### src/rtl/sgpio_tx_multi_if.sv
// SGPIO transmitter bundle: host-side status inputs, serial link outputs and frame status.
// The master modport is the transmitter; the slave modport is whatever drives and observes it.
interface sgpio_tx_multi_if #(
    parameter int NUM_DRV = 36
);
    logic               EN;
    logic [NUM_DRV-1:0] DRV_ACT;
    logic [NUM_DRV-1:0] DRV_LOC;
    logic [NUM_DRV-1:0] DRV_FLT;
    logic [3:0]         VENDOR;
    logic               SGPIO_CK;
    logic               SGPIO_LD;
    logic               SGPIO_DATA;
    logic               BUSY;
    logic               FRAME_DONE;
    logic [7:0]         FRAME_CNT;

    modport master (
        input  EN, DRV_ACT, DRV_LOC, DRV_FLT, VENDOR,
        output SGPIO_CK, SGPIO_LD, SGPIO_DATA, BUSY, FRAME_DONE, FRAME_CNT
    );

    modport slave (
        output EN, DRV_ACT, DRV_LOC, DRV_FLT, VENDOR,
        input  SGPIO_CK, SGPIO_LD, SGPIO_DATA, BUSY, FRAME_DONE, FRAME_CNT
    );
endinterface

### src/rtl/sgpio_tx_multi.sv
// SGPIO transmitter: serialises per-drive ACT/LOC/FLT plus vendor bits on SGPIO_LD.
//   state   | meaning
//   S_IDLE  | link quiet, CK/LD/DATA low, waiting for EN
//   S_SHIFT | frame in progress, one slot per 2*CLK_DIV cycles
module sgpio_tx_multi #(
    parameter int NUM_DRV      = 36,
    parameter int BITS_PER_DRV = 3,
    parameter int CLK_DIV      = 50
) (
    input  logic             SYSCLK,
    input  logic             RESET,
    sgpio_tx_multi_if.master bus
);

    localparam int N      = NUM_DRV * BITS_PER_DRV;
    localparam int DIV_W  = (CLK_DIV > 1) ? $clog2(CLK_DIV) : 1;
    localparam int SLOT_W = $clog2(N);
    localparam logic [DIV_W-1:0]  DIV_LAST  = DIV_W'(CLK_DIV - 1);
    localparam logic [SLOT_W-1:0] SLOT_LAST = SLOT_W'(N - 1);

    if (N < 5 || BITS_PER_DRV < 1 || BITS_PER_DRV > 3 || CLK_DIV < 1) begin : g_cfg_err
        $error("sgpio_tx_multi: unsupported parameter set");
    end

    typedef enum logic {S_IDLE = 1'b0, S_SHIFT = 1'b1} state_t;

    state_t              state_q, state_d;
    logic [DIV_W-1:0]    div_q, div_d;
    logic [SLOT_W-1:0]   slot_q, slot_d;
    logic                ck_q, ck_d;
    logic                ld_q, ld_d;
    logic                data_q, data_d;
    logic                busy_q, busy_d;
    logic                frame_done_q, frame_done_d;
    logic [7:0]          frame_cnt_q, frame_cnt_d;
    logic [N-1:0]        data_sr_q, data_sr_d;
    logic [N-1:0]        ld_sr_q, ld_sr_d;
    logic [NUM_DRV-1:0]  act_sticky_q, act_sticky_d;

    logic [NUM_DRV-1:0]  act_eff;
    logic [N-1:0]        frame_vec;
    logic [N-1:0]        ld_vec;
    logic                start;

    assign act_eff = act_sticky_q | bus.DRV_ACT;
    assign ld_vec  = N'({bus.VENDOR, 1'b1});

    for (genvar k = 0; k < N; k++) begin : g_slot
        localparam int DRV = k / BITS_PER_DRV;
        localparam int BIT = k % BITS_PER_DRV;
        if (BIT == 0) begin : g_act
            assign frame_vec[k] = act_eff[DRV];
        end else if (BIT == 1) begin : g_loc
            assign frame_vec[k] = bus.DRV_LOC[DRV];
        end else begin : g_flt
            assign frame_vec[k] = bus.DRV_FLT[DRV];
        end
    end

    always_comb begin
        state_d      = state_q;
        div_d        = div_q;
        slot_d       = slot_q;
        ck_d         = ck_q;
        ld_d         = ld_q;
        data_d       = data_q;
        busy_d       = busy_q;
        frame_done_d = 1'b0;
        frame_cnt_d  = frame_cnt_q;
        data_sr_d    = data_sr_q;
        ld_sr_d      = ld_sr_q;
        act_sticky_d = act_eff;
        start        = 1'b0;

        case (state_q)
            S_IDLE: begin
                if (bus.EN) start = 1'b1;
            end
            S_SHIFT: begin
                if (div_q != '0) begin
                    div_d = div_q - DIV_W'(1);
                end else begin
                    div_d = DIV_LAST;
                    if (!ck_q) begin
                        ck_d = 1'b1;
                    end else begin
                        ck_d = 1'b0;
                        if (slot_q == SLOT_LAST) begin
                            frame_done_d = 1'b1;
                            frame_cnt_d  = frame_cnt_q + 8'd1;
                            if (bus.EN) begin
                                start = 1'b1;
                            end else begin
                                state_d = S_IDLE;
                                div_d   = '0;
                                slot_d  = '0;
                                ld_d    = 1'b0;
                                data_d  = 1'b0;
                                busy_d  = 1'b0;
                            end
                        end else begin
                            slot_d    = slot_q + SLOT_W'(1);
                            data_d    = data_sr_q[0];
                            ld_d      = ld_sr_q[0];
                            data_sr_d = data_sr_q >> 1;
                            ld_sr_d   = ld_sr_q >> 1;
                        end
                    end
                end
            end
            default: state_d = S_IDLE;
        endcase

        // Snapshot: whole frame latched at once, sticky ACT restarts from this cycle's input.
        if (start) begin
            state_d      = S_SHIFT;
            busy_d       = 1'b1;
            ck_d         = 1'b0;
            div_d        = DIV_LAST;
            slot_d       = '0;
            data_d       = frame_vec[0];
            ld_d         = ld_vec[0];
            data_sr_d    = frame_vec >> 1;
            ld_sr_d      = ld_vec >> 1;
            act_sticky_d = bus.DRV_ACT;
        end
    end

    always_ff @(posedge SYSCLK) begin
        if (RESET) begin
            state_q      <= S_IDLE;
            div_q        <= '0;
            slot_q       <= '0;
            ck_q         <= 1'b0;
            ld_q         <= 1'b0;
            data_q       <= 1'b0;
            busy_q       <= 1'b0;
            frame_done_q <= 1'b0;
            frame_cnt_q  <= 8'd0;
            data_sr_q    <= '0;
            ld_sr_q      <= '0;
            act_sticky_q <= '0;
        end else begin
            state_q      <= state_d;
            div_q        <= div_d;
            slot_q       <= slot_d;
            ck_q         <= ck_d;
            ld_q         <= ld_d;
            data_q       <= data_d;
            busy_q       <= busy_d;
            frame_done_q <= frame_done_d;
            frame_cnt_q  <= frame_cnt_d;
            data_sr_q    <= data_sr_d;
            ld_sr_q      <= ld_sr_d;
            act_sticky_q <= act_sticky_d;
        end
    end

    assign bus.SGPIO_CK   = ck_q;
    assign bus.SGPIO_LD   = ld_q;
    assign bus.SGPIO_DATA = data_q;
    assign bus.BUSY       = busy_q;
    assign bus.FRAME_DONE = frame_done_q;
    assign bus.FRAME_CNT  = frame_cnt_q;

endmodule

### src/flat_wrapper.sv
// flat-port wrapper written by rule: the top's interface ports become plain ports
module sgpio_tx_multi_flat 
#(
    parameter int NUM_DRV      = 36,
    parameter int BITS_PER_DRV = 3,
    parameter int CLK_DIV      = 50
)
  (SYSCLK, RESET, bus_EN, bus_DRV_ACT, bus_DRV_LOC, bus_DRV_FLT, bus_VENDOR, bus_SGPIO_CK, bus_SGPIO_LD, bus_SGPIO_DATA, bus_BUSY, bus_FRAME_DONE, bus_FRAME_CNT);
  sgpio_tx_multi_if #(.NUM_DRV(NUM_DRV)) bus_i ();
  input  logic SYSCLK;
  input  logic RESET;
  input wire logic [$bits(bus_i.EN)-1:0] bus_EN;
  input wire logic [$bits(bus_i.DRV_ACT)-1:0] bus_DRV_ACT;
  input wire logic [$bits(bus_i.DRV_LOC)-1:0] bus_DRV_LOC;
  input wire logic [$bits(bus_i.DRV_FLT)-1:0] bus_DRV_FLT;
  input wire logic [$bits(bus_i.VENDOR)-1:0] bus_VENDOR;
  output wire logic [$bits(bus_i.SGPIO_CK)-1:0] bus_SGPIO_CK;
  output wire logic [$bits(bus_i.SGPIO_LD)-1:0] bus_SGPIO_LD;
  output wire logic [$bits(bus_i.SGPIO_DATA)-1:0] bus_SGPIO_DATA;
  output wire logic [$bits(bus_i.BUSY)-1:0] bus_BUSY;
  output wire logic [$bits(bus_i.FRAME_DONE)-1:0] bus_FRAME_DONE;
  output wire logic [$bits(bus_i.FRAME_CNT)-1:0] bus_FRAME_CNT;
  assign bus_i.EN = bus_EN;
  assign bus_i.DRV_ACT = bus_DRV_ACT;
  assign bus_i.DRV_LOC = bus_DRV_LOC;
  assign bus_i.DRV_FLT = bus_DRV_FLT;
  assign bus_i.VENDOR = bus_VENDOR;
  assign bus_SGPIO_CK = bus_i.SGPIO_CK;
  assign bus_SGPIO_LD = bus_i.SGPIO_LD;
  assign bus_SGPIO_DATA = bus_i.SGPIO_DATA;
  assign bus_BUSY = bus_i.BUSY;
  assign bus_FRAME_DONE = bus_i.FRAME_DONE;
  assign bus_FRAME_CNT = bus_i.FRAME_CNT;
  sgpio_tx_multi #(.NUM_DRV(NUM_DRV), .BITS_PER_DRV(BITS_PER_DRV), .CLK_DIV(CLK_DIV)) u_core (.SYSCLK(SYSCLK), .RESET(RESET), .bus(bus_i));
endmodule
### config.mk
export PLATFORM = ihp-sg13g2
export DESIGN_NAME = sgpio_tx_multi_flat
export DESIGN_NICKNAME = d
export VERILOG_FILES = /design/src/rtl/sgpio_tx_multi_if.sv /design/src/rtl/sgpio_tx_multi.sv /design/src/flat_wrapper.sv
export SDC_FILE = /design/constraint.sdc
export NUM_CORES = 1
export LEC_CHECK = 0
export BUFFER_PORTS_ARGS = -buffer_cell sg13g2_buf_1
export CORE_MARGIN = 20
export CORE_UTILIZATION = 40
export DETAILED_ROUTE_END_ITERATION = 6
export SLEW_MARGIN = 15
export SYNTH_ARGS = -nofsm -noshare
export SYNTH_HDL_FRONTEND = slang
export SYNTH_SLANG_ARGS = --single-unit
### constraint.sdc
create_clock -name SYSCLK -period 2.4 [get_ports SYSCLK]
set_input_delay 0.36 -clock SYSCLK [delete_from_list [all_inputs] [get_ports SYSCLK]]
set_output_delay 0.36 -clock SYSCLK [all_outputs]
set_load 0.05 [all_outputs]
### ihp-sg13g2_excerpts/config.mk
# From ihp-sg13g2/config.mk (excerpt)
# The design's config.mk overrides what is set with ?=.
export DONT_USE_CELLS += \
sg13g2_lgcp_1 \
sg13g2_sighold \
sg13g2_slgcp_1 \
sg13g2_dfrbp_2
export IO_PLACER_V ?= Metal2
export IO_PLACER_H ?= Metal3
export MIN_ROUTING_LAYER    ?= Metal2
export MAX_ROUTING_LAYER    ?= Metal5
### ihp-sg13g2_excerpts/tech.lef
# From ihp-sg13g2/lef/sg13g2_tech.lef (excerpt)
LAYER Metal1
  TYPE ROUTING ;
  DIRECTION HORIZONTAL ;
  PITCH 0.42 ;
  WIDTH 0.16 ;
END Metal1
LAYER Metal2
  TYPE ROUTING ;
  DIRECTION VERTICAL ;
  PITCH 0.48 ;
  WIDTH 0.20 ;
END Metal2
LAYER Metal3
  TYPE ROUTING ;
  DIRECTION HORIZONTAL ;
  PITCH 0.42 ;
  WIDTH 0.20 ;
END Metal3
LAYER Metal4
  TYPE ROUTING ;
  DIRECTION VERTICAL ;
  PITCH 0.48 ;
  WIDTH 0.20 ;
END Metal4
LAYER Metal5
  TYPE ROUTING ;
  DIRECTION HORIZONTAL ;
  PITCH 0.42 ;
  WIDTH 0.20 ;
END Metal5
# From ihp-sg13g2/lef/sg13g2_stdcell.lef (excerpt)
SITE CoreSite
  CLASS CORE ;
  SIZE 0.48 BY 3.78 ;
END CoreSite
### ihp-sg13g2_excerpts/setRC.tcl
# From ihp-sg13g2/setRC.tcl (excerpt)
# kohm/um and pF/um, for estimates until the routed wires are extracted.
set_layer_rc -layer Metal2 -resistance 2.53519E-03 -capacitance 1.69121E-04
set_layer_rc -layer Metal3 -resistance 1.54329E-03 -capacitance 1.82832E-04
set_layer_rc -layer Metal4 -resistance 6.31424E-04 -capacitance 1.66454E-04
set_layer_rc -layer Metal5 -resistance 6.84051E-04 -capacitance 8.57431E-05
set_wire_rc -signal -resistance 2.07259E-03 -capacitance 1.73072E-04
set_wire_rc -clock -resistance 2.48603E-03 -capacitance 1.44812E-04
### ihp-sg13g2_excerpts/cells.lib
/* Parts of the Liberty data used for synthesis and timing (excerpt, values as in the source). It
   holds, for a selection of cell families, the type with the most total area after synthesis (run
   1). It also covers part of the worst setup path after synthesis (run 1). Some of that path's arcs
   have their delay table, in full. Further tables are examples, with their first few index points
   only. Other cells, attributes and tables are omitted. */
/* ihp-sg13g2/lib/sg13g2_stdcell_typ_1p20V_25C.lib */
library (sg13g2_stdcell_typ_1p20V_25C) {
  delay_model : table_lookup;
  capacitive_load_unit (1,pf);
  leakage_power_unit : "1pW";
  time_unit : "1ns";
  voltage_unit : "1V";
  nom_temperature : 25;
  nom_voltage : 1.2;
  operating_conditions (sg13g2_stdcell_typ_1p20V_25C) {
    process : 1;
    temperature : 25;
    voltage : 1.2;
  }
  power_lut_template (POWER_7x7ds1) {
    variable_1 : input_transition_time;
    variable_2 : total_output_net_capacitance;
  }
  lu_table_template (TIMING_DELAY_7x7ds1) {
    variable_1 : input_net_transition;
    variable_2 : total_output_net_capacitance;
  }
  power_lut_template (passive_POWER_7x1ds1) {
    variable_1 : input_transition_time;
  }
  cell (sg13g2_a21oi_1) {
    area : 9.072;
    cell_leakage_power : 114.477;
    pin (Y) {
      direction : "output";
      function : "!((A1*A2)+B1)";
      internal_power () {
        related_pin : "B1";
        rise_power (POWER_7x7ds1) {
          index_1 ("0.0186, 0.0966, 0.174");
          index_2 ("0.001, 0.0234");
          values ( \
            "0.00220478, 0.00264468", \
            "0.00214634, 0.00240001", \
            "0.00229774, 0.00232475" \
          );
        }
      }
    }
    pin (A1) {
      direction : "input";
      capacitance : 0.00301392;
    }
    pin (A2) {
      direction : "input";
      capacitance : 0.00304949;
    }
    pin (B1) {
      direction : "input";
      capacitance : 0.00287829;
    }
  }
  cell (sg13g2_buf_8) {
    area : 23.5872;
    pin (X) {
      direction : "output";
      function : "A";
      timing () {
        related_pin : "A";
        timing_sense : positive_unate;
        timing_type : combinational;
        cell_rise (TIMING_DELAY_7x7ds1) {
          index_1 ("0.0186, 0.0966, 0.174, 0.3294, 0.6408, 1.263, 2.5074");
          index_2 ("0.001, 0.1872, 0.312, 0.5184, 0.864, 1.44, 2.4");
          values ( \
            "0.0558704, 0.128711, 0.172578, 0.244419, 0.365035, 0.565099, 0.898737", \
            "0.0936785, 0.167695, 0.211413, 0.283443, 0.403843, 0.604508, 0.938082", \
            "0.118276, 0.194256, 0.23788, 0.309986, 0.430223, 0.630608, 0.964049", \
            "0.153844, 0.234287, 0.277558, 0.348997, 0.468887, 0.668695, 1.00243", \
            "0.202884, 0.292883, 0.335451, 0.406911, 0.526009, 0.725633, 1.05896", \
            "0.269509, 0.377137, 0.419155, 0.489546, 0.608051, 0.806617, 1.13888", \
            "0.359444, 0.487487, 0.536873, 0.606497, 0.725066, 0.923544, 1.25452" \
          );
        }
      }
    }
    pin (A) {
      direction : "input";
      capacitance : 0.00856578;
    }
  }
  cell (sg13g2_dfrbpq_1) {
    area : 48.9888;
    cell_leakage_power : 510.516;
    pin (Q) {
      direction : "output";
      function : "IQ";
    }
    pin (CLK) {
      direction : "input";
      capacitance : 0.00276968;
      internal_power () {
        rise_power (passive_POWER_7x1ds1) {
          index_1 ("0.0186, 0.0966, 0.174");
          values ( \
            "0.0110468, 0.0106605, 0.0106869" \
          );
        }
      }
    }
    pin (D) {
      direction : "input";
      capacitance : 0.00141962;
    }
    pin (RESET_B) {
      direction : "input";
      capacitance : 0.00508666;
    }
    ff (IQ,IQN) {
      clear : "RESET_B'";
      clocked_on : "CLK";
      next_state : "D";
    }
  }
  cell (sg13g2_nand2_1) {
    area : 7.2576;
    cell_leakage_power : 81.2456;
    pin (Y) {
      direction : "output";
      function : "!(A*B)";
    }
    pin (A) {
      direction : "input";
      capacitance : 0.00288593;
    }
    pin (B) {
      direction : "input";
      capacitance : 0.00297812;
    }
  }
  cell (sg13g2_nand4_1) {
    area : 10.8864;
    pin (Y) {
      direction : "output";
      function : "!(A*B*C*D)";
      timing () {
        related_pin : "C";
        timing_sense : negative_unate;
        timing_type : combinational;
        cell_fall (TIMING_DELAY_7x7ds1) {
          index_1 ("0.0186, 0.0966, 0.174, 0.3294, 0.6408, 1.263, 2.5074");
          index_2 ("0.001, 0.0234, 0.039, 0.0648, 0.108, 0.18, 0.3");
          values ( \
            "0.0791897, 0.257114, 0.379621, 0.581898, 0.920276, 1.48483, 2.42468", \
            "0.10484, 0.287102, 0.410026, 0.612881, 0.951772, 1.51633, 2.45636", \
            "0.122763, 0.31317, 0.436788, 0.639716, 0.978718, 1.5433, 2.48382", \
            "0.149237, 0.359991, 0.487556, 0.692292, 1.03187, 1.59691, 2.53813", \
            "0.184844, 0.43981, 0.57861, 0.793643, 1.13878, 1.70466, 2.64554", \
            "0.231357, 0.56474, 0.728882, 0.968928, 1.3381, 1.91894, 2.86522", \
            "0.305536, 0.750595, 0.96008, 1.24848, 1.67121, 2.30329, 3.28792" \
          );
        }
      }
    }
    pin (A) {
      direction : "input";
      capacitance : 0.00287103;
    }
    pin (B) {
      direction : "input";
      capacitance : 0.00301034;
    }
    pin (C) {
      direction : "input";
      capacitance : 0.00302907;
    }
    pin (D) {
      direction : "input";
      capacitance : 0.00299934;
    }
  }
  cell (sg13g2_nor2_1) {
    area : 7.2576;
    cell_leakage_power : 82.9235;
    pin (Y) {
      direction : "output";
      function : "!(A+B)";
    }
    pin (A) {
      direction : "input";
      capacitance : 0.00304068;
    }
    pin (B) {
      direction : "input";
      capacitance : 0.00291906;
    }
  }
  cell (sg13g2_nor2b_2) {
    area : 12.7008;
    pin (Y) {
      direction : "output";
      function : "!(A+!B_N)";
      timing () {
        related_pin : "B_N";
        timing_sense : positive_unate;
        timing_type : combinational;
        cell_rise (TIMING_DELAY_7x7ds1) {
          index_1 ("0.0186, 0.0966, 0.174, 0.3294, 0.6408, 1.263, 2.5074");
          index_2 ("0.001, 0.0468, 0.078, 0.1296, 0.216, 0.36, 0.6");
          values ( \
            "0.0785573, 0.213982, 0.30378, 0.452294, 0.700361, 1.11411, 1.80351", \
            "0.116584, 0.252127, 0.34221, 0.490906, 0.739416, 1.15316, 1.84362", \
            "0.14183, 0.278166, 0.368214, 0.51686, 0.765546, 1.17908, 1.86885", \
            "0.178896, 0.316831, 0.406917, 0.555457, 0.803968, 1.21797, 1.90772", \
            "0.230183, 0.372619, 0.462722, 0.611102, 0.859727, 1.27363, 1.96328", \
            "0.299348, 0.451771, 0.541562, 0.690273, 0.938432, 1.35275, 2.04218", \
            "0.39223, 0.563752, 0.653312, 0.801278, 1.05065, 1.46385, 2.15312" \
          );
        }
      }
    }
    pin (A) {
      direction : "input";
      capacitance : 0.00567165;
    }
    pin (B_N) {
      direction : "input";
      capacitance : 0.00268047;
    }
  }
  cell (sg13g2_or3_1) {
    area : 12.7008;
    cell_leakage_power : 121.923;
    pin (X) {
      direction : "output";
      function : "(A+B+C)";
    }
    pin (A) {
      direction : "input";
      capacitance : 0.00259423;
    }
    pin (B) {
      direction : "input";
      capacitance : 0.00252763;
    }
    pin (C) {
      direction : "input";
      capacitance : 0.00240308;
    }
  }
}
* After elaboration in Yosys (flattened, before gate mapping)
Index checks and enable logic that the tools add are counted.
** Storage, ports and cells
- Flip-flop bits (word level) :: 174
- Input port bits :: 115
- Output and inout port bits :: 13
- Word-level logic and storage cells :: 85
** Cells by class
- $add $sub $neg :: 3
- Equal/unequal tests :: 6
- Mux-type cells :: 47
- Bitwise logic cells :: 4
- Reductions and logical operators :: 12
** Operator list (count)
- 2-to-1 mux 107 bit :: 5
- 2-to-1 mux 36 bit :: 1
- 2-to-1 mux 6 bit :: 6
- OR 36 bit :: 1
- 2-to-1 mux 1 bit :: 27
- 2-to-1 mux 4 bit :: 5
- AND reduction 4 bit :: 4
- 2-to-1 mux 7 bit :: 2
- adder 8 x 1 -> 8 bit (second input constant) :: 1
- adder 7 x 1 -> 7 bit (second input constant) :: 1
- equality test 7 bit (second input constant) :: 1
- inequality test 2 x 1 -> 1 bit (second input constant) :: 3
- nonzero test 2 bit :: 3
- nonzero test 6 bit :: 1
- subtractor 6 x 1 -> 6 bit (second input constant) :: 1
- AND reduction 5 bit :: 1
- OR reduction 4 bit :: 1
- inequality test 3 x 2 -> 1 bit (second input constant) :: 1
- NOT 1 bit :: 3
- inequality test 2 bit (second input constant) :: 1
- case mux 1 bit (2 select lines) :: 1
- AND reduction 2 bit :: 1
- OR reduction 2 bit :: 1

* Depth between registers and ports, before layout
Gate-level depths: netlist (run 1).
- Word-level depth :: 7
- Depth in mapped cells :: 10
- Gate-level depth less buffers :: 6

* Worst setup path after synthesis (run 1)
OpenSTA, ideal clock, no wires.
- Path kind :: register -> register
- Start :: register u_core.ck_q (netlist: u_core.bus.SGPIO_CK)
- End :: register u_core.frame_cnt_q[5] (netlist: u_core.bus.FRAME_CNT[5])
- Setup time :: 0.117 ns
- Data arrival time :: 1.340 ns
- Data required time :: 2.283 ns
- Slack :: 0.943 ns
- Stages on the path, launching flop included :: 9
- Path buffers :: 2
- Period minus slack after synthesis :: 1.457 ns
- Cell sequence :: dfrbpq_1 -> nor2b_2 -> and4_1 -> buf_8 -> and3_1 -> buf_8 -> nand4_1 -> nor3_1 -> a21o_1
** On the way
- Cells in the longest elaborated chain, start to end :: 1
** RTL lines
- from (decl) :: RTL line sgpio_tx_multi.sv:30 : logic ck_q, ck_d;
- from (signal assigned) :: RTL line sgpio_tx_multi.sv:147 : ck_q <= ck_d;
- AND reduction 4 bit (no line)
- to (signal assigned) :: RTL line sgpio_tx_multi.sv:152 : frame_cnt_q <= frame_cnt_d;
- to (decl) :: RTL line sgpio_tx_multi.sv:35 : logic [7:0] frame_cnt_q, frame_cnt_d;
Every way passes these cells.
A chain may end at the register's enable or synchronous reset.

* Final worst setup path (run 1)
- Start :: register u_core.slot_q[5]
- End :: register u_core.data_sr_q[42]
** On the way
- Cells in the longest elaborated chain, start to end :: 7
- Elaborated cells between the ends (all ways) :: 11
- Those cells by class :: 3 x eq/ne; 5 x mux; 3 x reduce/logical
** RTL lines
- from (decl) :: RTL line sgpio_tx_multi.sv:29 : logic [SLOT_W-1:0] slot_q, slot_d;
- from (signal assigned) :: RTL line sgpio_tx_multi.sv:146 : slot_q <= slot_d;
- equality test 7 bit (*) :: RTL line sgpio_tx_multi.sv:88 : if (slot_q == SLOT_LAST) begin
- 2-to-1 mux 1 bit :: RTL line sgpio_tx_multi.sv:88
- 2-to-1 mux 1 bit :: RTL line sgpio_tx_multi.sv:84 : if (!ck_q) begin
- 2-to-1 mux 1 bit :: RTL line sgpio_tx_multi.sv:80 : if (div_q != '0) begin
- case mux 1 bit (2 select lines) :: RTL line sgpio_tx_multi.sv:75 : case (state_q)
- inequality test 2 x 1 -> 1 bit (no line) / nonzero test 2 bit (equally long branches)
- AND reduction 4 bit (no line)
- to (signal assigned) :: RTL line sgpio_tx_multi.sv:153 : data_sr_q <= data_sr_d;
- to (decl) :: RTL line sgpio_tx_multi.sv:36 : logic [N-1:0] data_sr_q, data_sr_d;
Mark *: on every way between the ends. The rest lies on a longest branch, timed or not.

* The excerpt's cells in the synthesized netlist (run 1)
** Instances and area
- dfrbpq_1 :: count 174, total area 8524.1 µm²
- a21oi_1 :: count 154, total area 1397.1 µm²
- nand2_1 :: count 117, total area 849.1 µm²
- nor2_1 :: count 96, total area 696.7 µm²
- or3_1 :: count 37, total area 469.9 µm²
- buf_8 :: count 12, total area 283.0 µm²
- nand4_1 :: count 7, total area 76.2 µm²
- nor2b_2 :: count 1, total area 12.7 µm²
- other types (27) :: count 324, total area 3312.9 µm²
- total :: count 922, total area 15621.8 µm²

* Worst setup path after synthesis (run 1), arc by arc
OpenSTA, ideal clock, no wires.
** Launch
- Path kind :: register -> register
- Clock arrival at the launching flip-flop :: 0.0000 ns
** Arc by arc
- dfrbpq_1 :: pins CLK->Q, edges rise->rise, input slew 0.0000 ns, fanout 4, load 0.0611 pF, cell delay 0.3174 ns
- nor2b_2 :: pins B_N->Y, edges rise->rise, input slew 0.2542 ns, fanout 7, load 0.0203 pF, cell delay 0.2188 ns
- and4_1 :: pins C->X, edges rise->rise, input slew 0.1057 ns, fanout 1, load 0.0087 pF, cell delay 0.1953 ns
- buf_8 :: pins A->X, edges rise->rise, input slew 0.0619 ns, fanout 8, load 0.0247 pF, cell delay 0.0862 ns
- and3_1 :: pins C->X, edges rise->rise, input slew 0.0278 ns, fanout 1, load 0.0087 pF, cell delay 0.1323 ns
- buf_8 :: pins A->X, edges rise->rise, input slew 0.0596 ns, fanout 5, load 0.0176 pF, cell delay 0.0823 ns
- nand4_1 :: pins C->Y, edges rise->fall, input slew 0.0243 ns, fanout 2, load 0.0056 pF, cell delay 0.1172 ns
- nor3_1 :: pins C->Y, edges fall->rise, input slew 0.1347 ns, fanout 1, load 0.0027 pF, cell delay 0.1041 ns
- a21o_1 :: pins B1->X, edges rise->rise, input slew 0.0918 ns, fanout 1, load 0.0014 pF, cell delay 0.0861 ns
** At the end point
- Data arrival time :: 1.3397 ns
- Data required time :: 2.2832 ns
- Slack :: 0.9435 ns

==> results of run 1 <==
==> path summary, 6_finish.rpt <==
| check | start | end | slack (ns) | cells past startpoint |
|---|---|---|---|---|
| min reg2reg | u_core.data_sr_q[71] | u_core.data_sr_q[71] | 0.29 | 2 |
| max | u_core.slot_q[5] | u_core.data_sr_q[42] | 0.48 | 9 |
| min | bus_DRV_ACT[12] | u_core.act_sticky_q[12] | 0.15 | 3 |
| max reg2reg | u_core.slot_q[5] | u_core.data_sr_q[42] | 0.48 | 9 |
==> sequential cells by signal (all words and copies together) (netlist names), 4 cells and up <==
| register | flops |
|---|---|
| u_core.act_sticky_q | 36 |
| u_core.div_q | 6 |
| u_core.slot_q | 7 |
| u_core.ld_sr_q | 4 |
| u_core.data_sr_q | 107 |
| u_core.bus.FRAME_CNT | 8 |
==> tightest hold or removal path, delay by kind of cell <==
family | cells | cell delay, ns
compound gates | 1 | 0.04
buf+inv | 1 | 0.06
simple gates | 1 | 0.03
==> where the power goes <==
part	internal (mW)	switching, mW
sequential	4.18	0.0725
clock	1.99	0.959
combinational	0.219	0.337
total	6.40	1.37
==> metrics by stage <==
step / hold WS (ns) / power (mW) / setup WS [ns] / cells
detailed placement: 0.288 / 4.84 / 0.457 / 1267
floorplan: 0.274 / 4.68 / 0.943 / 1095
CTS: 0.127 / 7.83 / 0.455 / 1330
finish: 0.154 / 7.77 / 0.481 / 1330
global route: 0.133 / 8.05 / 0.303 / 1330
global placement: 0.279 / 4.83 / 0.523 / 1267
==> cell type report <==
cell class                 instances  area share
clock inverter                    14     0.00393
tie                              174      0.0651
sequential                       174       0.439
inverter                          76      0.0213
multi-input combinational        590       0.295
clock buffer                      49      0.0775
timing repair buffer             253      0.0981
==> cells in the mapped netlist (2+ instances only) <==
library cell / count / area share
dfrbpq_1: 174 / 0.55
a21oi_1: 154 / 0.089
nand2_1: 117 / 0.054
nor2_1: 96 / 0.045
inv_1: 76 / 0.026
a221oi_1: 74 / 0.069
nor3_1: 41 / 0.024
or3_1: 37 / 0.030
buf_2: 29 / 0.017
buf_1: 27 / 0.013
buf_4: 12 / 0.011
buf_8: 12 / 0.018
o21ai_1: 10 / 0.0058
xor2_1: 9 / 0.0084
nand4_1: 7 / 0.0049
a22oi_1: 5 / 0.0035
xnor2_1: 5 / 0.0046
mux2_1: 4 / 0.0046
nand3_1: 4 / 0.0023
a21o_1: 3 / 0.0024
and2_1: 3 / 0.0017
and3_1: 3 / 0.0024
nor2b_1: 3 / 0.0017
and4_1: 2 / 0.0019
nand2b_1: 2 / 0.0012
nand3b_1: 2 / 0.0016
or2_1: 2 / 0.0012
or4_1: 2 / 0.0019
==> routing by layer <==
layer	vias up	wire, um
Metal5	-	0
Metal4	0	226
Metal3	55	13200
Metal1	3951	-
Metal2	3136	16400
==> cells by family after synthesis <==
kind of cell | count (synthesis)
AOI/OAI and AO/OA | 246
xor gates and xnor gates | 14
buffers and inverters | 157
DFF | 174
muxes | 4
other | 1
and+or+nand+nor | 326
==> placed cells by master (no fill, tap or decap), drive strengths merged <==
master,Yosys,final
a21oi,154,154
nor2,97,97
nand4,7,7
and4,2,2
or3,37,37
inv,76,90
tiehi,1,174
mux2,4,4
o21ai,10,10
buf,81,302
nand2,117,117
nor4,2,2
nor3,42,42
and2,3,3
nand3,4,4
or2,2,2
or4,2,2
a221oi,74,74
a22oi,5,5
nand3b,2,2
nand2b,2,2
xnor2,5,5
dfrbpq,174,174
xor2,9,9
and3,3,3
a21o,3,3
nor2b,4,4
==> impl_summary.log, run 1 <==
[metrics] area taken by flip-flops and latches: 0.00852 mm^2
[metrics] number of I/O port buffers: 127
[metrics] final routed DRC violation total: 0
[metrics] Skew-Pair Late Insertion Delay: 0.37 ns
[metrics] share of synthesized cell area in and, or, nand and nor gates: 0.178
[metrics] Tapcells: 0
[metrics] violations in the final reports: max-fanout violations
[metrics] count of boundary I/O pins: 128
[metrics] slowest stage cell, crit path: a21o_1
[metrics] remaining global-route overflow: 0
[metrics] total wirelength of the detailed-routed design: a little under 30000 um
[metrics] Final GP Congestion: about 0.52
[metrics] share of cells above drive strength 1: 0.0511
[metrics] final setup TNS: 0 ns
[metrics] final setup fails: 0
[metrics] maximum clock frequency: ~520 MHz
[metrics] area of the multi-input gates: roughly 0.0057 mm^2
[metrics] die span in y: 238 um
[metrics] remaining max-slew budget at the tightest pin: 0.814
[metrics] Hold-fix buffers, CTS: 0
[metrics] Metal4 track demand over resource: 0
[metrics] maximum level of the CTS H-tree: 5
[metrics] number of hold violations in the final report: 0
[metrics] pin count of the biggest net entering global routing: 17
[metrics] clock slew at the register clock pins of the worst setup and hold paths: 0.03 ns
[metrics] residual antenna-violating net count after detailed routing: 0
[metrics] library cell used as clock root buffer: buf_8
[metrics] CP top delay family: buffers and inverters
[metrics] type of the worst setup path: flop to flop
[metrics] worst-case clock buffer depth: 3
[metrics] Clock Skew: ~0.005 ns
[metrics] Metal3 GRT Util: 0.113
[metrics] endpoint kind of the worst setup timing path: flop
[metrics] multiplexer fraction of the synthesized cell area: 0.00465
[metrics] number of diodes: 0
[metrics] Period Utilization, post-route: 0.799
[metrics] site row count: 51
[metrics] initial cell density of the core: 0.411
[metrics] post-route cell area: about 0.019 mm^2
[metrics] placed wire-length estimate: 23300 um
[metrics] required time at the endpoint of the critical path: 2.62 ns
[metrics] type of the tightest min-delay check: input pin to flop
[metrics] setup repair after global routing missed its margin: no
[metrics] Avg Inst Size Synth: 16.9 um^2
[metrics] xor/xnor cell area share of the yosys netlist: 0.0130
[metrics] compound-cell area share of the yosys netlist: 0.170
[metrics] Total Die Area: 0.0565 mm^2
[metrics] total cell area at the placement stage: 0.0178 mm^2
[metrics] first-pass detailed-route iteration total: 4
[metrics] Warnings, synthesis: 1
[metrics] GRT Metal2 Usage: 0.175
[metrics] kind of start point of the critical path: flop
[metrics] arrival time at the worst endpoint: 2.14 ns
[metrics] number of buffer and inverter stages on the critical path: 3
[metrics] vias: 7142
[metrics] ratio of total power to cell area: around 400 mW/mm^2
[metrics] Worst Tran Pin Value: 0.465 ns
[metrics] number of gates resized after CTS: 0
[metrics] worst voltage drop across the vdd grid: 8.99 mV
[metrics] busiest metal layer after global routing: Metal2
[metrics] Most used DFF post-synth: dfrbpq_1
[metrics] number of maximum-capacitance violations: 0
[metrics] count of unique library cells instantiated by Yosys: 35
[metrics] total global-route track usage: 0.0703
[metrics] Final Util: 0.510
[metrics] net count reported at finish: ~1400
[metrics] most repeated library cell on the critical path: buf_1
[metrics] fill cell total of the finished layout: 2257
[metrics] Final Critical Period: 1.92 ns
[metrics] wire length per cell: 22.4 um
[metrics] max-fanout violation count: 1
[metrics] CTS Buf Count: 49
[metrics] synthesis-to-finish area growth: 24.2%
[metrics] antenna violations before repair: 0
[metrics] count of routing violations after the opening detailed-route iteration: 258
[metrics] largest fanout on the critical path: 8
[metrics] Leakage: 1240 nW
[metrics] critical path, cell by cell: nand4_1 -> or3_1 -> a21oi_1 -> a21o_1 -> buf_1 -> buf_1 -> buf_1 -> a21oi_1 -> a221oi_1
[metrics] first-pass GRT wire length: 47800 um
[metrics] postcts setup bufs: 0
[metrics] outcome: finished with violations
[metrics] Gate Count Post-Synth: 922
[metrics] FF+latch count, synth: between 150 and 200
[metrics] clock tree from TritonCTS: done
[metrics] main combinational cell family by area after synthesis: simple AND/OR/NAND/NOR gates
[metrics] area inside the core boundary: 0.0380 mm^2
[metrics] die width: 238 um
[metrics] number of global-route vias before repair: 7488
[metrics] Max Transition Viols Final: 0
[metrics] Syn Std Cell Area: 0.0156 mm^2
[metrics] Sinks on Clock Net: 174
[metrics] via/cell ratio: 5.37
[metrics] largest incremental delay on the critical path: 0.26 ns
[metrics] sequential fraction of the synthesis area: 0.546
(Power assumes the default switching activity.)
==> inputs of run 2 (changes only) <==
==> constraint.sdc (replaced) <==
create_clock -name SYSCLK -period 1.6 [get_ports SYSCLK]
set_input_delay 0.24 -clock SYSCLK [delete_from_list [all_inputs] [get_ports SYSCLK]]
set_output_delay 0.24 -clock SYSCLK [all_outputs]
set_load 0.05 [all_outputs]
==> run 2 against run 1 <==
  * The flow still finishes with violations (max-fanout violations)
  * Hold slack worse by 0.12 ns
  * Die area unchanged
  * Via count grew 4.8%
  * Clock power increased by 50%
  * Fmax grew 26%
  * Critical path depth is 4 higher
  * First-iteration DRC count rose by 32%
==> impl_summary.log, run 2 (synthesized netlist as in run 1, its figures left out) <==
[metrics] worst-case clock buffer depth: 3
[metrics] pin count of the biggest net entering global routing: 17
[metrics] ratio of total power to cell area: 582 mW/mm^2
[metrics] setup slack at placement: -0.120 ns
[metrics] Top reg by flops: u_core.data_sr_q
[metrics] maximum level of the CTS H-tree: 5
[metrics] total power consumption of the routed design: roughly 12 mW
[metrics] antenna violations before repair: 0
[metrics] Critical path origin: u_core.div_q[3]
[metrics] remaining global-route overflow: 0
[metrics] Tapcells: 0
[metrics] WHS: 0.0364 ns
[metrics] final setup fails: 0
[metrics] WL Metal4: 427 um
[metrics] largest fanout on the critical path: 3
[metrics] clock tree from TritonCTS: done
[metrics] Clock Skew: 0.00460 ns
[metrics] wire length per cell: around 22 um
[metrics] Metal3 wire length: 13700 um
[metrics] worst voltage drop across the vdd grid: between 5 and 6 mV
[metrics] total cell area at the placement stage: 0.0184 mm^2
[metrics] die width: roughly 240 um
[metrics] violations in the final reports: max-fanout violations
[metrics] end of the critical path: u_core.div_q[5]
[metrics] Total Die Area: 0.0565 mm^2
[metrics] max-fanout violation count: 1
[metrics] total global-route track usage: 0.0716
[metrics] first-pass detailed-route iteration total: 4
[metrics] area inside the core boundary: 0.0380 mm^2
[metrics] clock slew at the register clock pins of the worst setup and hold paths: ~0.030 ns
[metrics] Final GP Congestion: 0.520
[metrics] required time at the endpoint of the critical path: 1.83 ns
[metrics] count of routing violations after the opening detailed-route iteration: 340
[metrics] count of boundary I/O pins: 128
[metrics] type of the worst setup path: flop to flop
[metrics] launch point of the worst hold path: bus_DRV_ACT[4]
[metrics] minimum setup slack in the final design: around 0.08 ns
[metrics] number of I/O port buffers: 127
[metrics] die span in y: approximately 240 um
[metrics] endpoint kind of the worst setup timing path: flop
[metrics] post-route cell area: 0.0203 mm^2
[metrics] first-pass GRT wire length: 48700 um
[metrics] via/cell ratio: 5.39
[metrics] final routed DRC violation total: 0
[metrics] arrival time at the worst endpoint: 1.75 ns
[metrics] maximum clock frequency: 657 MHz
[metrics] commonest non-fill, non-tap cell in the layout: buf_1
[metrics] worst r2r dst: u_core.div_q[5]
[metrics] placed wire-length estimate: 23700 um
[metrics] Period Utilization, post-route: 0.951
[metrics] CTS Buf Count: 49
[metrics] Max Transition Viols Final: 0
[metrics] remaining max-slew budget at the tightest pin: 0.908
[metrics] number of maximum-capacitance violations: 0
[metrics] topmost layer with routed signal wires: Metal5
[metrics] number of hold violations in the final report: 0
[metrics] type of the tightest min-delay check: input pin to flop
[metrics] net count reported at finish: 1490
[metrics] cell count of the worst reg-to-reg path: 13
[metrics] synthesis-to-finish area growth: 30.0%
[metrics] max FFs per register: 107
[metrics] worst reg2reg setup slack: a little under 0.08 ns
[metrics] leading cell types in the layout, fill and taps excluded: buf_1, tiehi, dfrbpq_1
[metrics] kind of start point of the critical path: flop
[metrics] fill cell total of the finished layout: 2146
[metrics] site row count: 51
[metrics] Final Critical Period: approximately 1.5 ns
[metrics] setup repair after global routing missed its margin: yes
[metrics] Sinks on Clock Net: roughly 170
[metrics] share of cells above drive strength 1: 0.0908
[metrics] number of global-route vias before repair: 7762
[metrics] vias: 7482
[metrics] Worst Tran Pin Value: 0.230 ns
[metrics] wire length on Metal2: approximately 17000 um
[metrics] reg2reg start: u_core.div_q[3]
[metrics] total wirelength of the detailed-routed design: 31000 um
[metrics] library cell used as clock root buffer: buf_8
[metrics] residual antenna-violating net count after detailed routing: 0
[metrics] Leakage: 1220 nW
[metrics] outcome: finished with violations
[metrics] number of diodes: 0
[metrics] initial cell density of the core: 0.411
[metrics] Skew-Pair Late Insertion Delay: about 0.37 ns
==> run 2: area by class of cell <==
type                            count  area, um^2  share of cell area
Sequential cell                   174        8540               0.420
Multi-Input combinational cell    590        5770               0.284
Timing Repair Buffer              310        2740               0.135
Clock buffer                       49        1500              0.0741
Tie cell                          174        1260              0.0622
Inverter                           76         415              0.0205
Clock inverter                     14        76.2             0.00375
==> run 2: where the power goes <==
group	internal [mW]	switching [mW]
Sequential	6.28	0.109
Combinational	0.451	0.549
Clock	2.99	1.44
==> run 2: repair_timing <==
item	4_1_cts	5_1_grt
gates cloned	0	0
pin swaps	2	11
setup buffers	1	20
hold buffers	0	0
resized for setup	6	34
endpoints found under the setup margin	33	82
==> run 2: per-layer routing <==
layer   vias up  global-route usage
Metal5        -                   0
Metal2     3321               0.176
Metal3       91               0.117
Metal4        2                   0
Metal1     4068                   -
==> run 2: worst max-delay path, stage by stage, from the launching register on <==
cell      delay, ns
dfrbpq_2       0.19
or4_1          0.24
nor2_2         0.10
buf_1          0.09
buf_1          0.07
buf_1          0.07
buf_1          0.07
buf_1          0.07
buf_1          0.06
buf_1          0.06
buf_1          0.06
buf_1          0.09
xnor2_1        0.07
a221oi_1       0.14
==> run 2: worst min path at each step <==
| stage | endpoint | slack (ns) | cells after the start |
|---|---|---|---|
| 2_1_floorplan | u_core.data_sr_q[101] | 0.27 | 2 |
| 3_3_place_gp | u_core.data_sr_q[47] | 0.28 | 2 |
| 3_5_place_dp | u_core.data_sr_q[5] | 0.28 | 2 |
| 4_1_cts | u_core.act_sticky_q[23] | 0.01 | 3 |
| 5_1_grt | u_core.data_sr_q[76] | 0.01 | 3 |
| 6_report | u_core.act_sticky_q[4] | 0.04 | 3 |
==> run 2: through the flow <==
step,std cells,setup TNS (ns),utilization
after floorplan,1095,0,-
after global placement,1299,0,0.482
after detailed placement,1303,-1.32,0.483
after CTS,1367,0,0.525
after global routing,1387,-0.137,0.534
final,1387,0,0.534
==> inputs of run 3 (changes only) <==
--- a/config.mk
+++ b/config.mk
@@ -5,10 +5,12 @@
 export SDC_FILE = /design/constraint.sdc
 export NUM_CORES = 1
 export LEC_CHECK = 0
+export ABC_AREA = 1
 export BUFFER_PORTS_ARGS = -buffer_cell sg13g2_buf_1
 export CORE_MARGIN = 20
 export CORE_UTILIZATION = 40
 export DETAILED_ROUTE_END_ITERATION = 6
+export REMOVE_ABC_BUFFERS = 1
 export SLEW_MARGIN = 15
 export SYNTH_ARGS = -nofsm -noshare
 export SYNTH_HDL_FRONTEND = slang
==> constraint.sdc (replaced) <==
create_clock -name SYSCLK -period 1.4 [get_ports SYSCLK]
set_input_delay 0.21 -clock SYSCLK [delete_from_list [all_inputs] [get_ports SYSCLK]]
set_output_delay 0.21 -clock SYSCLK [all_outputs]
set_load 0.05 [all_outputs]
==> run 3 against run 2 <==
  * Register-to-register slack lost 0.03 ns
  * Non-clock buffer count grew 65
  * The run still ends with max-fanout violations unresolved
  * Worst setup slack lost 0.032 ns
  * First-iteration DRC count grew 8.2%
  * Cell count grew 41%
  * Power grew 20%
  * Flip-flop and latch count is the same
  * Largest cell class is now multi-input gates
  * Clock skew grew 0.0021 ns
  * Critical endpoint is now u_core.data_sr_q[3]
  * Hold slack lost 0.018 ns
  * Largest power group unchanged
  * Fmax grew 12%
==> impl_summary.log, run 3 <==
[metrics] via/cell ratio: 5.09
[metrics] max-fanout violation count: 1
[metrics] total wirelength of the detailed-routed design: between 40000 and 50000 um
[metrics] CP top delay family: simple AND/OR/NAND/NOR gates
[metrics] minimum setup slack in the final design: roughly 0.046 ns
[metrics] leading cell types in the layout, fill and taps excluded: nand3_1, nand2_1, buf_1
[metrics] Final Critical Period: ~1.4 ns
[metrics] remaining max-slew budget at the tightest pin: 0.910
[metrics] vias: 9960
[metrics] Final Util: 0.548
[metrics] number of hold violations in the final report: 0
[metrics] Final GP Congestion: 0.524
[metrics] count of routing violations after the opening detailed-route iteration: between 300 and 400
[metrics] maximum clock frequency: 739 MHz
[metrics] wire length per cell: 21.0 um
[metrics] pin count of the biggest net entering global routing: 17
[metrics] synthesis-to-finish area growth: 34.5%
[metrics] worst reg2reg setup slack: 0.05 ns
[metrics] Avg Inst Size Synth: 13.2 um^2
[metrics] violations in the final reports: max-fanout violations
[metrics] Tapcells: 0
[metrics] Period Utilization, post-route: 0.967
[metrics] library cell occupying the most area in the post-synthesis netlist: dfrbpq_1
[metrics] number of I/O port buffers: 127
[metrics] Warnings, synthesis: 1
[metrics] max FFs per register: between 100 and 150
[metrics] die span in y: around 260 um
[metrics] final setup TNS: 0 ns
[metrics] first-pass detailed-route iteration total: 4
[metrics] final routed DRC violation total: 0
[metrics] arrival time at the worst endpoint: 1.61 ns
[metrics] die width: 259 um
[metrics] Synth top cells by count: nand3_1, nand2_1, dfrbpq_1
[metrics] type of the tightest min-delay check: input pin to flop
[metrics] count of boundary I/O pins: 128
[metrics] Gate Count Post-Synth: 1459
[metrics] Top reg by flops: u_core.data_sr_q
[metrics] Skew-Pair Late Insertion Delay: 0.37 ns
[metrics] required time at the endpoint of the critical path: about 1.7 ns
[metrics] count of unique library cells instantiated by Yosys: 28
[metrics] final setup fails: 0
[metrics] CTS Buf Count: 49
[metrics] remaining global-route overflow: 0
[metrics] net count reported at finish: 2061
[metrics] ratio of total power to cell area: 549 mW/mm^2
[metrics] Leakage: 1500 nW
[metrics] Syn Std Cell Area: 0.0192 mm^2
[metrics] site row count: 57
[metrics] setup repair after global routing missed its margin: yes
[metrics] worst-case clock buffer depth: 3
[metrics] largest cells by area after synthesis: dfrbpq_1, nand3_1, nand2_1, nor2b_1, nor2_1
[metrics] residual antenna-violating net count after detailed routing: 0
[metrics] most repeated library cell on the critical path: buf_8
[metrics] Max Transition Viols Final: 0
[metrics] final standard cell count with taps included and fillers excluded: 1958
[metrics] number of placed instances, taps included: about 1900
[metrics] share of cells above drive strength 1: 0.155
[metrics] clock slew at the register clock pins of the worst setup and hold paths: 0.03 ns
[metrics] total global-route track usage: 0.0789
[metrics] slowest stage cell, crit path: dfrbpq_2
[metrics] first-pass GRT wire length: 64100 um
[metrics] kind of start point of the critical path: flop
[metrics] outcome: finished with violations
[metrics] largest fanout on the critical path: 8
[metrics] worst voltage drop across the vdd grid: 12.5 mV
[metrics] area share of the leading cell type in the synthesized netlist: 0.443
[metrics] number of buffer and inverter stages on the critical path: 4
[metrics] type of the worst setup path: flop to flop
[metrics] number of diodes: 0
[metrics] Sinks on Clock Net: approximately 170
[metrics] number of maximum-capacitance violations: 0
[metrics] setup slack at placement: -0.0594 ns
[metrics] initial cell density of the core: 0.408
[metrics] Clock Skew: 0.00667 ns
[metrics] Total Die Area: 0.0672 mm^2
[metrics] commonest non-fill, non-tap cell in the layout: nand3_1
[metrics] placed wire-length estimate: 31500 um
[metrics] Worst Tran Pin Value: approximately 0.23 ns
[metrics] sequential fraction of the synthesis area: 0.443
[metrics] FF+latch count, synth: ~170
[metrics] critical path, cell by cell: nor2_2 -> nand3_1 -> buf_1 -> nor3_2 -> nand2_2 -> buf_8 -> buf_8 -> buf_8 -> nand3_1 -> nand2_1 -> nor2b_1 -> nor2_1
[metrics] maximum level of the CTS H-tree: 5
[metrics] total power consumption of the routed design: 14.2 mW
[metrics] fill cell total of the finished layout: 2730
[metrics] clock tree from TritonCTS: done
[metrics] endpoint kind of the worst setup timing path: flop
[metrics] Most used DFF post-synth: dfrbpq_1
[metrics] largest incremental delay on the critical path: 0.19 ns
[metrics] antenna violations before repair: 0
[metrics] area inside the core boundary: 0.0472 mm^2
[metrics] most common cell in the netlist: nand3_1
[metrics] library cell used as clock root buffer: buf_8
[metrics] number of global-route vias before repair: 10329
## run 3: cell types whose count changed after synthesis, moves of 74 or more
cell and change:
nor2b_1 +105, a21oi_1 -99, nand2_1 +164, nand3_1 +339, inv_1 +88, a221oi_1 -74
## run 3: worst paths after layout
check / startpoint / end / cells past startpoint
hold / removal: bus_DRV_ACT[29] / u_core.act_sticky_q[29] / 3
setup reg to reg: u_core.div_q[0] / u_core.data_sr_q[3] / 12
hold reg to reg: u_core.slot_q[6] / u_core.slot_q[6] / 2
setup / recovery: u_core.div_q[0] / u_core.data_sr_q[3] / 12
## run 3: what timing repair did
action | 4_1_cts | 5_1_grt
hold buffers | 13 | 1
setup endpoints to repair | 82 | 154
setup buffers | 0 | 15
pin swaps | 0 | 54
hold endpoints to repair | 13 | 1
gates resized for setup | 4 | 216
## run 3: cells by family after synthesis
kind of cell / Yosys count / share of synthesized area
AOI/OAI and AO/OA: 66 / 0.0312
DFF: 174 / 0.443
buffers and inverters: 277 / 0.116
and+or+nand+nor: 939 / 0.408
other: 1 / 0.000378
xor gates and xnor gates: 2 / 0.00151
## run 3: per-layer routing
| layer | track usage | vias up | wire length (um) |
|---|---|---|---|
| Metal1 | - | 5563 | - |
| Metal2 | 0.193 | 4254 | 22300 |
| Metal4 | 0.000256 | 0 | 724 |
| Metal3 | 0.129 | 143 | 18100 |
| Metal5 | 0 | - | 0 |
## run 3: area by class of cell
class	instances	area (um^2)	area share
Clock buffer	49	1500	0.0582
Clock inverter	14	76.2	0.00295
Inverter	165	904	0.0349
Multi-Input combinational cell	1007	8800	0.340
Sequential cell	174	8530	0.330
Tie cell	174	1260	0.0488
Timing Repair Buffer	375	4780	0.185
## run 3: power breakdown
group | internal, mW | total (mW) | switching [mW]
combinational | 0.897 | 1.81 | 0.910
sequential | 7.16 | 7.26 | 0.100
clock | 3.42 | 5.12 | 1.70
total | 11.5 | 14.2 | 2.71
## run 3: worst reg2reg max path: cells and delay by family (launching register included)
kind,cells,stage delay [ns]
buffers and inverters,4,0.41
DFF,1,0.19
and+or+nand+nor,8,0.64
## run 3: stage by stage
stage,hold slack (ns),area (um^2)
2_1_floorplan,0.263,19200
3_3_place_gp,0.290,22500
3_5_place_dp,0.299,22500
4_1_cts,0.000183,24300
5_1_grt,0.00110,25900
6_report,0.0186,25900
